### src/rtl/dds_sweep_pkg.sv
// Shared types and constants for the DDS frequency sweep controller.
package dds_sweep_pkg;

  localparam int unsigned FREQ_WIDTH = 32;

  typedef enum logic [2:0] {
    ST_IDLE,
    ST_LOAD,
    ST_DWELL,
    ST_STEP,
    ST_DONE
  } state_t;

  localparam logic [2:0] ADDR_START_F = 3'd0;
  localparam logic [2:0] ADDR_STOP_F  = 3'd1;
  localparam logic [2:0] ADDR_STEP_F  = 3'd2;
  localparam logic [2:0] ADDR_DWELL   = 3'd3;
  localparam logic [2:0] ADDR_PHASE   = 3'd4;
  localparam logic [2:0] ADDR_CTRL    = 3'd5;

  localparam int unsigned CTRL_REPEAT_BIT = 0;
  localparam int unsigned CTRL_DIR_BIT    = 1;

  // Upward step with carry kept in bit 32; anything past the limit clamps to it.
  function automatic logic [FREQ_WIDTH-1:0] clamp_up(input logic [FREQ_WIDTH-1:0] f,
                                                     input logic [FREQ_WIDTH-1:0] step,
                                                     input logic [FREQ_WIDTH-1:0] lim);
    logic [FREQ_WIDTH:0] nxt;
    nxt = (FREQ_WIDTH+1)'(f) + (FREQ_WIDTH+1)'(step);
    return (nxt > (FREQ_WIDTH+1)'(lim)) ? lim : nxt[FREQ_WIDTH-1:0];
  endfunction

  // Downward step; a borrow or undershoot clamps to the lower limit.
  function automatic logic [FREQ_WIDTH-1:0] clamp_dn(input logic [FREQ_WIDTH-1:0] f,
                                                     input logic [FREQ_WIDTH-1:0] step,
                                                     input logic [FREQ_WIDTH-1:0] lim);
    logic [FREQ_WIDTH:0] nxt;
    nxt = (FREQ_WIDTH+1)'(f) - (FREQ_WIDTH+1)'(step);
    return (nxt[FREQ_WIDTH] || (nxt[FREQ_WIDTH-1:0] < lim)) ? lim : nxt[FREQ_WIDTH-1:0];
  endfunction

endpackage

### src/rtl/dds_sweep_regs.sv
// Host-writable shadow register file for the sweep controller.
// SWEEP_TRIANGLE_EN adds the CTRL direction bit; otherwise it is not stored.
module dds_sweep_regs
  import dds_sweep_pkg::*;
#(
  parameter int unsigned ROMAD_WIDTH = 8,
  parameter int unsigned DWELL_WIDTH = 24
) (
  input  logic                   DDS_CLK,
  input  logic                   RST_N,
  input  logic                   cfg_we,
  input  logic [2:0]             cfg_addr,
  input  logic [31:0]            cfg_wdata,
  output logic [31:0]            start_f,
  output logic [31:0]            stop_f,
  output logic [31:0]            step_f,
  output logic [DWELL_WIDTH-1:0] dwell,
  output logic [ROMAD_WIDTH-1:0] phase,
`ifdef SWEEP_TRIANGLE_EN
  output logic                   ctrl_dir,
`endif
  output logic                   ctrl_repeat
);

  always_ff @(posedge DDS_CLK or negedge RST_N) begin
    if (!RST_N) begin
      start_f     <= '0;
      stop_f      <= '0;
      step_f      <= '0;
      dwell       <= '0;
      phase       <= '0;
      ctrl_repeat <= 1'b0;
`ifdef SWEEP_TRIANGLE_EN
      ctrl_dir    <= 1'b0;
`endif
    end else if (cfg_we) begin
      case (cfg_addr)
        ADDR_START_F: start_f <= cfg_wdata;
        ADDR_STOP_F:  stop_f  <= cfg_wdata;
        ADDR_STEP_F:  step_f  <= cfg_wdata;
        ADDR_DWELL:   dwell   <= cfg_wdata[DWELL_WIDTH-1:0];
        ADDR_PHASE:   phase   <= cfg_wdata[ROMAD_WIDTH-1:0];
        ADDR_CTRL: begin
          ctrl_repeat <= cfg_wdata[CTRL_REPEAT_BIT];
`ifdef SWEEP_TRIANGLE_EN
          ctrl_dir    <= cfg_wdata[CTRL_DIR_BIT];
`endif
        end
        default: ;
      endcase
    end
  end

endmodule

### src/rtl/dds_sweep_ctrl.sv
// Linear frequency sweep sequencer feeding the DDS FREQW/PHASEW inputs.
// Define SWEEP_TRIANGLE_EN to enable up/down (triangle) sweeps via CTRL[1].
module dds_sweep_ctrl
  import dds_sweep_pkg::*;
#(
  parameter int unsigned ROMAD_WIDTH = 8,
  parameter int unsigned DWELL_WIDTH = 24
) (
  input  logic                   DDS_CLK,
  input  logic                   RST_N,
  input  logic                   cfg_we,
  input  logic [2:0]             cfg_addr,
  input  logic [31:0]            cfg_wdata,
  input  logic                   cmd_start,
  input  logic                   cmd_abort,
  output logic [31:0]            FREQW,
  output logic [ROMAD_WIDTH-1:0] PHASEW,
  output logic                   busy,
  output logic                   done
);

  logic [31:0]            sh_start, sh_stop, sh_step;
  logic [DWELL_WIDTH-1:0] sh_dwell;
  logic [ROMAD_WIDTH-1:0] sh_phase;
  logic                   sh_repeat;

  logic [31:0]            act_start, act_stop, act_step;
  logic [DWELL_WIDTH-1:0] act_dwell;
  logic                   act_repeat;

  state_t                 state, state_nxt;
  logic [31:0]            freqw_nxt;
  logic [DWELL_WIDTH-1:0] dwell_cnt, dwell_cnt_nxt;
  logic                   busy_nxt, done_nxt;
  logic                   load_c, advance_c;

`ifdef SWEEP_TRIANGLE_EN
  logic sh_dir, act_dir, down, down_nxt;
`endif

  dds_sweep_regs #(
    .ROMAD_WIDTH (ROMAD_WIDTH),
    .DWELL_WIDTH (DWELL_WIDTH)
  ) u_regs (
    .DDS_CLK     (DDS_CLK),
    .RST_N       (RST_N),
    .cfg_we      (cfg_we),
    .cfg_addr    (cfg_addr),
    .cfg_wdata   (cfg_wdata),
    .start_f     (sh_start),
    .stop_f      (sh_stop),
    .step_f      (sh_step),
    .dwell       (sh_dwell),
    .phase       (sh_phase),
`ifdef SWEEP_TRIANGLE_EN
    .ctrl_dir    (sh_dir),
`endif
    .ctrl_repeat (sh_repeat)
  );

  // Next-state and datapath decisions; abort always wins and freezes FREQW.
  always_comb begin
    state_nxt     = state;
    freqw_nxt     = FREQW;
    dwell_cnt_nxt = dwell_cnt;
    load_c        = 1'b0;
    advance_c     = 1'b0;
`ifdef SWEEP_TRIANGLE_EN
    down_nxt      = down;
`endif

    case (state)
      ST_IDLE: begin
        if (cmd_start && !cmd_abort) state_nxt = ST_LOAD;
      end
      ST_LOAD: begin
        if (cmd_abort) begin
          state_nxt = ST_DONE;
        end else begin
          load_c    = 1'b1;
          freqw_nxt = sh_start;
`ifdef SWEEP_TRIANGLE_EN
          down_nxt  = 1'b0;
`endif
          if ((sh_step == '0) || (sh_start > sh_stop)) begin
            state_nxt = ST_DONE;
          end else begin
            dwell_cnt_nxt = sh_dwell;
            state_nxt     = (sh_dwell == '0) ? ST_STEP : ST_DWELL;
          end
        end
      end
      ST_DWELL: begin
        if (cmd_abort) begin
          state_nxt = ST_DONE;
        end else begin
          dwell_cnt_nxt = dwell_cnt - DWELL_WIDTH'(1);
          if (dwell_cnt <= DWELL_WIDTH'(1)) state_nxt = ST_STEP;
        end
      end
      ST_STEP: begin
        if (cmd_abort) begin
          state_nxt = ST_DONE;
        end else begin
          advance_c = 1'b1;
`ifdef SWEEP_TRIANGLE_EN
          if (!down) begin
            if (FREQW == act_stop) begin
              if (act_dir && (act_stop != act_start)) begin
                down_nxt  = 1'b1;
                freqw_nxt = clamp_dn(FREQW, act_step, act_start);
              end else if (act_repeat) begin
                freqw_nxt = act_start;
              end else begin
                advance_c = 1'b0;
              end
            end else begin
              freqw_nxt = clamp_up(FREQW, act_step, act_stop);
            end
          end else begin
            if (FREQW == act_start) begin
              if (act_repeat) begin
                down_nxt  = 1'b0;
                freqw_nxt = clamp_up(FREQW, act_step, act_stop);
              end else begin
                advance_c = 1'b0;
              end
            end else begin
              freqw_nxt = clamp_dn(FREQW, act_step, act_start);
            end
          end
`else
          if (FREQW == act_stop) begin
            if (act_repeat) freqw_nxt = act_start;
            else            advance_c = 1'b0;
          end else begin
            freqw_nxt = clamp_up(FREQW, act_step, act_stop);
          end
`endif
          if (advance_c) begin
            dwell_cnt_nxt = act_dwell;
            state_nxt     = (act_dwell == '0) ? ST_STEP : ST_DWELL;
          end else begin
            state_nxt = ST_DONE;
          end
        end
      end
      ST_DONE: state_nxt = ST_IDLE;
      default: state_nxt = ST_IDLE;
    endcase

    busy_nxt = (state_nxt == ST_LOAD) || (state_nxt == ST_DWELL) || (state_nxt == ST_STEP);
    done_nxt = (state_nxt == ST_DONE);
  end

  always_ff @(posedge DDS_CLK or negedge RST_N) begin
    if (!RST_N) begin
      state     <= ST_IDLE;
      FREQW     <= '0;
      dwell_cnt <= '0;
      busy      <= 1'b0;
      done      <= 1'b0;
`ifdef SWEEP_TRIANGLE_EN
      down      <= 1'b0;
`endif
    end else begin
      state     <= state_nxt;
      FREQW     <= freqw_nxt;
      dwell_cnt <= dwell_cnt_nxt;
      busy      <= busy_nxt;
      done      <= done_nxt;
`ifdef SWEEP_TRIANGLE_EN
      down      <= down_nxt;
`endif
    end
  end

  // Shadow-to-active copy happens only on an un-aborted LOAD cycle.
  always_ff @(posedge DDS_CLK or negedge RST_N) begin
    if (!RST_N) begin
      act_start  <= '0;
      act_stop   <= '0;
      act_step   <= '0;
      act_dwell  <= '0;
      act_repeat <= 1'b0;
      PHASEW     <= '0;
`ifdef SWEEP_TRIANGLE_EN
      act_dir    <= 1'b0;
`endif
    end else if (load_c) begin
      act_start  <= sh_start;
      act_stop   <= sh_stop;
      act_step   <= sh_step;
      act_dwell  <= sh_dwell;
      act_repeat <= sh_repeat;
      PHASEW     <= sh_phase;
`ifdef SWEEP_TRIANGLE_EN
      act_dir    <= sh_dir;
`endif
    end
  end

endmodule

### config.mk
export PLATFORM = ihp-sg13g2
export DESIGN_NAME = dds_sweep_ctrl
export DESIGN_NICKNAME = d
export VERILOG_FILES = /design/src/rtl/dds_sweep_pkg.sv /design/src/rtl/dds_sweep_regs.sv /design/src/rtl/dds_sweep_ctrl.sv
export SDC_FILE = /design/constraint.sdc
export NUM_CORES = 1
export LEC_CHECK = 0
export ABC_CLOCK_PERIOD_IN_PS = 3800
export BUFFER_PORTS_ARGS = -buffer_cell sg13g2_buf_2
export CAP_MARGIN = 20
export CELL_PAD_IN_SITES_DETAIL_PLACEMENT = 0
export CELL_PAD_IN_SITES_GLOBAL_PLACEMENT = 2
export CORE_MARGIN = 25
export CORE_UTILIZATION = 43
export DETAILED_ROUTE_END_ITERATION = 6
export GPL_TIMING_DRIVEN = 1
export PLACE_DENSITY_LB_ADDON = 0.1
export SYNTH_ARGS = -nofsm -noshare
export SYNTH_HDL_FRONTEND = slang
export SYNTH_SLANG_ARGS = --single-unit
export TNS_END_PERCENT = 5
### constraint.sdc
create_clock -name DDS_CLK -period 3.8 [get_ports DDS_CLK]
set_input_delay 0.57 -clock DDS_CLK [delete_from_list [all_inputs] [get_ports DDS_CLK]]
set_output_delay 0.57 -clock DDS_CLK [all_outputs]
set_load 0.02 [all_outputs]
## Word-level counts from Yosys, hierarchy flattened

Cells that the tools add are included.

- Register bits after elaboration: 319
- Input port bits: 40
- Output and inout port bits: 42

- Add/sub/neg operators: 2
- $lt $le $gt $ge: 3
- Equal/unequal tests: 19
- Multiplexer cells: 28
- Reductions and logical operators: 20

Operator list:

| operator | number |
|---|---|
| $mux W32 | 5 |
| $mux W24 | 5 |
| $pmux W24 S3 | 1 |
| $pmux W32 S2 | 1 |
| $logic_not A24 Y1 | 2 |
| $add A32 B32 Y33 | 1 |
| $gt A33 B32 Y1 | 1 |
| $eq A32 B32 Y1 | 1 |
| $gt A32 B32 Y1 | 1 |
| $logic_not A32 Y1 | 1 |
| $le A24 B1 Y1 const B | 1 |
| $sub A24 B1 Y24 const B | 1 |
| $mux W3 | 7 |
| $eq A3 B2 Y1 const B | 6 |
| $pmux W3 S4 | 1 |
| $reduce_and A2 Y1 | 6 |
| $ne A2 B2 Y1 const B | 5 |
| $eq A3 B1 Y1 const B | 3 |
| $eq A3 B3 Y1 const B | 3 |
| $mux W1 | 8 |
| $logic_not A3 Y1 | 2 |
| $reduce_and A6 Y1 | 1 |
| $reduce_and A4 Y1 | 1 |
| $logic_or A1 B1 Y1 | 3 |
| 5 further kinds | 5 |

## Longest topological paths before layout

Gate-level depths: netlist (run 1).

- Word-level depth: 10
- Gate-level depth with buffers: 23

## By module

A second synthesis (run 1) with hierarchy kept.

- Cell total of the unflattened synthesis: 2244
- Area total of the unflattened synthesis: 37150.9 um2

Modules (own cells, without submodules):

| module | instances | cells an instance | area each (um2) | sequential area each (um2) |
|---|---|---|---|---|
| dds_sweep_ctrl | 1 | 1962 | 28171.4 | 9258.9 |
| dds_sweep_regs | 1 | 282 | 8979.5 | 6319.6 |

## Worst setup path after synthesis (run 1)

OpenSTA, ideal clock, no wires.

- Kind: reg-to-reg
- Start: register FREQW[3]
- End: register FREQW[1]
- Setup time: 0.122 ns
- Data arrival time: 2.765 ns
- Slack: 0.912 ns
- Cell stages (with the launch flop): 22
- Buffers on the path: 6
- Clock period less this slack: 2.888 ns
- Cell sequence: dfrbpq_1 buf_8 xnor2_1 nor4_1 a221oi_1 buf_4 nand3b_1 buf_4 and4_2 buf_8 a21oi_2 nor2_2 mux2_1 or4_1 or4_2 o21ai_1 a221oi_1 o21ai_1 buf_8 buf_16 mux2_2 a21oi_2

- Cells in the longest elaborated chain, start to end: 6
- Elaborated cells on any way between the ends: 9
- Those cells by class: add/sub (1); order compare (1); eq/ne (2); mux (4); reduce/logical (1)

RTL lines:

| element | RTL line | RTL |
|---|---|---|
| from (decl) | dds_sweep_ctrl.sv:16 | `output logic [31:0] FREQW,` |
| from (signal assigned) | dds_sweep_ctrl.sv:168 | `FREQW <= freqw_nxt;` |
| $add A32 B32 Y33 | dds_sweep_pkg.sv:29 | `nxt = (FREQ_WIDTH+1)'(f) + (FREQ_WIDTH+1)'(step);` |
| $gt A33 B32 Y1 | dds_sweep_pkg.sv:30 | `return (nxt > (FREQ_WIDTH+1)'(lim)) ? lim : nxt[FREQ_WIDTH-1:0];` |
| $mux W32 | dds_sweep_pkg.sv:30 |  |
| $mux W32 | dds_sweep_ctrl.sv:133 | `if (FREQW == act_stop) begin` |
| $mux W32 | dds_sweep_ctrl.sv:102 | `if (cmd_abort) begin` |
| $pmux W32 S2 | dds_sweep_ctrl.sv:72 | `case (state)` |

Several ways; a longest one is shown, not always the timed one. The select of a mux whose other input is x is not followed.
A chain may end at the register's enable or synchronous reset.

## Worst setup path in the final report (run 1)

- Start: register FREQW[3]
- End: register FREQW[4]

Same word-level chain as after synthesis.

==> flow_summary_export.csv, run 1 <==
group,metric,value,unit
clock_tree,cts.htree.levels,3,
synthesis,synth.top_cells.by_area,"dfrbpq_1, mux2_1, a21oi_1",
synthesis,ys_types,42,
sta,rsz0062_at_grt,"no",
status,status,"finished, final reports clean",
sta,layout_setup_ws,323,ps
pwr,p_leak,2970,nW
sta,worstMarginPinSlew,522,ps
worst_setup_path,critPathArrivalTime,3620,ps
sta,setup_viol,0,
clock_tree,cts_hold_buffers,0,
placement,place_congestion,0.481,
clock_tree,cts_made_buffers,49,
worst_setup_path,end_kind,"flip-flop",
worst_setup_path,crit_path_max_fanout,7,
grt,grt_max_degree,9,
clock_tree,clk_path_buf_depth,3,
clock_tree,cts-resized-gates,0,
grt,grt_antenna_before_repair,0,
synthesis,synth_top_cell_area_share,43.8,%
sta,drv_fanout,0,
placement,port_buffers,81,
grt,gr-max-usage-layer,"Metal2",
worst_setup_path,crit_path_max_incr_delay,340,ps
clock_tree,cts-root-buf,"buf_16",
sta,tns,0,ps
floorplan,nWellTaps,0,
grt,use_metal3,15.7,%
worst_setup_path,start_kind,"flip-flop",
worst_setup_path,cp_cell_sequence,"xnor2_1, nor4_1, a221oi_1, o21ai_1, xor2_1, xnor2_1, nor4_1, nand2_1, nor4_1, and4_1, nand3_1, nand4_1, o21ai_1, buf_8, buf_1, mux2_1, a21oi_2",
route,finalWirelength,77300,um
route,wl_metal4,1080,um
sta,slew-limit-headroom,79.2,%
synthesis,yosysWarnings,1,
route,dr.pass1.iters,4,
route,vias,14600,
clock_tree,cts_setup_buffers,0,
sta,max_freq,0.288,GHz
floorplan,dieArea,114000,um^2
sta,whs,289,ps
cells_and_area,fillers,4768,
worst_setup_path,cp_num_buf_inv,2,
route,wl_metal2,38300,um
floorplan,die_y,338,um
clock_tree,path_clk_slew,20,ps
sta,slew_viol_final,0,
synthesis,syn_area_per_cell,16.6,um^2
clock_tree,clock_latency,270,ps
floorplan,dieWidth,338,um
grt,grt_use_total,8.82,%
worst_setup_path,path_common_cell,"nor4_1",
synthesis,netlist_area,35600,um^2
pwr,power.total,0.0161,W
synthesis,synth-seq-cells,318,
worst_setup_path,required,3950,ps
sta,hold_viol,0,
pwr,p_per_area,433,nW/um^2
worst_setup_path,critPathKind,"flip-flop to flip-flop",
cells_and_area,diodes,0,
route,route.metal3.wl,37900,um
sta,fin_crit_sh,91.5,%
placement,placed_cells,2134,
floorplan,start_util,43.7,%
grt,grt_use_metal2,19.8,%
floorplan,io_pins,82,
hold_path,hold_class,"flip-flop to flip-flop",
synthesis,seq_area_frac_synth,43.8,%
worst_setup_path,critPathTopFamily,"simple AND/OR/NAND/NOR gates",
clock_tree,cts.sinks,318,
synthesis,netlist_instances,2142,
route,drt_iter0_drc,592,
floorplan,core-area,81400,um^2
cells_and_area,area_growth,4.80,%
route,routedWlPerCell,35.4,um
sta,fin_crit,3480,ps
grt,grt_pass1_vias,15400,
sta,fin_skew,8.26,ps
clock_tree,cts_tree,"built",
route,drc,0,
synthesis,yosysTopAreaCell,"dfrbpq_1",
placement,pre_cts_ws,377,ps
grt,grt_use_metal4,0.0897,%
pwr,peakVddDrop,6.35,mV
worst_setup_path,crit_slowest_cell,"xor2_1",
synthesis,ys.flop_type,"dfrbpq_1",
cells_and_area,final_cells,2184,
grt,grt_pass1_wl,116000,um
placement,dp_hpwl,63300,um
cells_and_area,final_layout_size_suffix_gt1_share,8.79,%
route,ant_nets,0,
grt,globalRouteOverflowTotal,0,
synthesis,synth_nets,2182,
flow_run,cap_violations,0,
cells_and_area,fin_nets,2225,
floorplan,fp-row-count,75,
route,viasPerCell,6.70,
## flip-flops by register name, summed over array words and instances (netlist names), 2 cells and up
| register | count |
|---|---|
| u_regs.phase | 8 |
| FREQW | 32 |
| act_dwell | 24 |
| u_regs.start_f | 32 |
| u_regs.step_f | 32 |
| PHASEW | 8 |
| act_step | 32 |
| dwell_cnt | 24 |
| u_regs.stop_f | 32 |
| state | 2 |
| act_stop | 32 |
| act_start | 32 |
| u_regs.dwell | 24 |
## per-stage QoR
step / util [%] / cell area [um^2]
2_1_floorplan: - / 35600
3_3_place_gp: 43.1 / 35100
3_5_place_dp: 43.1 / 35100
4_1_cts: 45.8 / 37300
5_1_grt: 45.8 / 37300
6_report: 45.8 / 37300
## metal layers
layer,part of all wire (%),vias to the layer above
Metal5,0,-
Metal4,1.4,0
Metal3,49,186
Metal2,50,6797
Metal1,-,7649
## placed cells by master, fill, tap and decap left out, types with 35 or more instances in the layout
master | synthesis | final
a21oi_2 | 36 | 36
buf_2 | 24 | 83
nand2b_1 | 35 | 35
inv_1 | 76 | 76
nand2_1 | 104 | 104
mux2_1 | 274 | 274
nor2_1 | 185 | 185
a21oi_1 | 167 | 167
buf_16 | 5 | 49
dfrbpq_1 | 318 | 318
nor4_1 | 42 | 42
nor3_1 | 103 | 103
xnor2_1 | 104 | 104
buf_1 | 208 | 176
xor2_1 | 36 | 36
o21ai_1 | 128 | 128
## worst paths after layout
path	from	end	slack, ps	cells past startpoint
worst min-delay path	act_start[18]	act_start[18]	290	2
max in group asynchronous	RST_N	u_regs.step_f[16]	2150	6
worst max register to register	FREQW[3]	FREQW[4]	320	17
worst max-delay path	FREQW[3]	FREQW[4]	320	17
worst min register to register	act_start[18]	act_start[18]	290	2
min in group asynchronous	RST_N	dwell_cnt[19]	560	1
## where the power goes
part           internal, W  total, W  switching [W]
clock network      0.00188   0.00287       0.000989
registers          0.00619   0.00730        0.00111
logic              0.00274   0.00597        0.00323
## synth_stat cells, types with 17 or more instances
| library cell | count |
|---|---|
| and2_1 | 32 |
| nor3_1 | 103 |
| inv_1 | 76 |
| nand3_1 | 30 |
| buf_8 | 19 |
| o21ai_1 | 128 |
| a21oi_1 | 167 |
| nand4_1 | 28 |
| nor2_1 | 185 |
| nor2b_1 | 30 |
| xnor2_1 | 104 |
| a22oi_1 | 22 |
| a21o_1 | 19 |
| or2_1 | 17 |
| nor4_1 | 42 |
| xor2_1 | 36 |
| nand2_1 | 104 |
| buf_2 | 24 |
| a21oi_2 | 36 |
| a221oi_1 | 28 |
| buf_1 | 208 |
| dfrbpq_1 | 318 |
| mux2_1 | 274 |
| nand2b_1 | 35 |
## worst register-to-register path, stage by stage (launching register included)
cell and delay, ps:
dfrbpq_1 280, xnor2_1 230, nor4_1 230, a221oi_1 160, o21ai_1 270, xor2_1 340
xnor2_1 120, nor4_1 280, nand2_1 250, nor4_1 190, and4_1 210, nand3_1 90
nand4_1 70, o21ai_1 90, buf_8 110, buf_1 190, mux2_1 190, a21oi_2 70
## cell type report
type	instances	area, um^2	area share (%)
Multi-Input combinational cell	1478	17000	45.6
Clock buffer	49	2220	5.96
Clock inverter	1	7.26	0.0195
Sequential cell	318	15600	41.8
Timing Repair Buffer	260	2050	5.51
Inverter	78	428	1.15
## logic make-up (layout without fill, tap and decap cells)
| logic type | Yosys count | in the layout | share of synthesized area, % |
|---|---|---|---|
| mux | 277 | 277 | 14.1 |
| flops | 318 | 318 | 43.8 |
| compound gates | 400 | 400 | 11.5 |
| buf+inv | 346 | 388 | 8.44 |
| simple gates | 661 | 661 | 16.5 |
| xor+xnor | 140 | 140 | 5.71 |
(Power assumes the default switching activity.)
==> run 2: changes to the inputs <==
--- a/config.mk
+++ b/config.mk
@@ -15,6 +15,7 @@
 export DETAILED_ROUTE_END_ITERATION = 6
 export GPL_TIMING_DRIVEN = 1
 export PLACE_DENSITY_LB_ADDON = 0.1
+export REMOVE_ABC_BUFFERS = 1
 export SYNTH_ARGS = -nofsm -noshare
 export SYNTH_HDL_FRONTEND = slang
 export SYNTH_SLANG_ARGS = --single-unit
==> run 2 against run 1 <==
- sequential power fell by 0.5%
- count of clock-buffer cells in the layout did not move
- cell area about the same
- cell count is essentially flat
- worst setup slack worse by 4.9 ps
- maximum frequency shrank 0.14%
- die area unchanged
- sequential share of layout area barely moved
- critical path type unchanged
- critical endpoint is now FREQW[1]
==> flow_summary_export.csv, run 2 (synthesis gave the netlist of run 1 again) <==
group,metric,value,unit
sta,slew-limit-headroom,71.7,%
route,dr.pass1.iters,5,
placement,port_buffers,81,
placement,dp_hpwl,62600,um
pwr,peakVddDrop,10.0,mV
worst_setup_path,end_kind,"flip-flop",
clock_tree,cts_tree,"built",
grt,grt_use_metal2,19.6,%
cells_and_area,diodes,0,
hold_path,hold_class,"flip-flop to flip-flop",
grt,globalRouteOverflowTotal,0,
grt,gr-max-usage-layer,"Metal2",
sta,drv_fanout,0,
cells_and_area,fin_nets,2226,
grt,grt_max_degree,9,
cells_and_area,stdcell_area,37300,um^2
route,route.metal3.wl,38100,um
route,routedWlPerCell,35.2,um
route,vias,14800,
pwr,seqPwrFrac,45.1,%
sta,whs,294,ps
floorplan,die_y,338,um
grt,grt_pass1_vias,15600,
cells_and_area,area_growth,4.83,%
placement,pre_cts_ws,308,ps
worst_setup_path,critPathKind,"flip-flop to flip-flop",
sta,tns,0,ps
grt,grt_use_metal4,0.135,%
sta,slew_viol_final,0,
floorplan,dieArea,114000,um^2
worst_setup_path,crit_path_max_incr_delay,380,ps
floorplan,io_pins,82,
worst_setup_path,required,3950,ps
flow_run,cap_violations,0,
worst_setup_path,cp_num_buf_inv,2,
sta,setup_viol,0,
route,drc,0,
grt,grt_use_total,8.80,%
grt,grt_antenna_before_repair,0,
sta,hold_viol,0,
grt,use_metal3,15.8,%
clock_tree,cts.htree.levels,3,
pwr,p_per_area,431,nW/um^2
worst_setup_path,cp_cell_sequence,"xnor2_1, or4_1, nand2_2, a221oi_1, or4_1, nand3b_1, xnor2_1, or4_1, nor4_1, o21ai_1, nand4_1, a221oi_1, o21ai_1, buf_8, buf_1, mux2_2, a21oi_2",
status,status,"finished, final reports clean",
sta,max_freq,0.287,GHz
worst_setup_path,critPathTopFamily,"simple AND/OR/NAND/NOR gates",
clock_tree,cts_setup_buffers,0,
pwr,power_frac_comb,37.1,%
floorplan,dieWidth,338,um
worst_setup_path,critPathArrivalTime,3630,ps
sta,fin_crit,3480,ps
route,wl_metal2,37600,um
placement,place_area,35100,um^2
worst_setup_path,start_kind,"flip-flop",
sta,fin_crit_sh,91.6,%
floorplan,nWellTaps,0,
clock_tree,cts-root-buf,"buf_16",
clock_tree,cts_hold_buffers,0,
route,wl_metal4,1320,um
pwr,p_int,0.0108,W
worst_setup_path,crit_slowest_cell,"a221oi_1",
grt,grt_pass1_wl,115000,um
route,viasPerCell,6.76,
clock_tree,cts-resized-gates,0,
worst_setup_path,crit_path_max_fanout,8,
cells_and_area,post-route-util,45.9,%
route,drt_iter0_drc,636,
sta,rsz0062_at_grt,"no",
sta,worstMarginPinSlew,710,ps
floorplan,fp-row-count,75,
clock_tree,path_clk_slew,20,ps
clock_tree,clk_path_buf_depth,3,
placement,place_congestion,0.467,
clock_tree,cts.sinks,318,
pwr,switching_share,32.8,%
floorplan,start_util,43.7,%
cells_and_area,final_common_cell,"dfrbpq_1",
floorplan,core-area,81400,um^2
pwr,power_frac_clock,17.8,%
cells_and_area,final_cell_mix,"dfrbpq_1, mux2_1, nor2_1",
clock_tree,clock_latency,270,ps
pwr,switchingPower,0.00527,W
pwr,p_leak,2970,nW
clock_tree,cts_made_buffers,49,
sta,fin_skew,7.96,ps
worst_setup_path,path_common_cell,"or4_1",
sta,layout_setup_ws,318,ps
route,finalWirelength,77000,um
route,ant_nets,0,
cells_and_area,final_layout_size_suffix_gt1_share,8.92,%
run 2: cell count changes in the layout (fill, tap and decap cells not counted):
cell,delta
buf_2,+3
buf_1,-2
run 2: metrics by stage:
stage / power, W / std cells
3_5_place_dp: 0.0132 / 2132
4_1_cts: 0.0161 / 2182
6_report: 0.0161 / 2185
3_3_place_gp: 0.0132 / 2132
5_1_grt: 0.0170 / 2185
2_1_floorplan: 0.0115 / 1874
run 2: worst min-delay path: cells and delay by family, from the launching register on:
kind	cells	cell delay (ps)
AO/OA/AOI/OAI	1	40
AND/OR/NAND/NOR	1	40
flip-flops	1	180
run 2: cell type report:
| cell class | count | area, um^2 |
|---|---|---|
| fill | 4789 | 44100 |
| clock buffer | 49 | 2220 |
| clock inverter | 1 | 7.26 |
| multi-input combinational | 1478 | 17000 |
| inverter | 78 | 428 |
| sequential | 318 | 15600 |
| timing repair buffer | 261 | 2070 |
run 2: power by group through the flow:
stage | clock, W | combinational, W | sequential (W)
after floorplan | 0 | 0.00444 | 0.00701
after global placement | 0 | 0.00592 | 0.00731
after detailed placement | 0 | 0.00592 | 0.00733
after CTS | 0.00288 | 0.00596 | 0.00730
after global routing | 0.00301 | 0.00657 | 0.00746
final | 0.00287 | 0.00596 | 0.00726
run 2: final timing paths:
path | startpoint | endpoint | slack [ps] | cells past startpoint
worst max-delay path | FREQW[3] | FREQW[1] | 320 | 17
worst min-delay path | act_start[28] | act_start[28] | 290 | 2
worst max register to register | FREQW[3] | FREQW[1] | 320 | 17
worst min register to register | act_start[28] | act_start[28] | 290 | 2
max in group asynchronous | RST_N | act_step[5] | 2200 | 5
min in group asynchronous | RST_N | act_dwell[19] | 560 | 1
run 2: layer usage:
layer,vias to the layer above,share of wire [%]
Metal1,7655,-
Metal5,-,0.0039
Metal4,2,1.7
Metal2,6926,49
Metal3,198,49
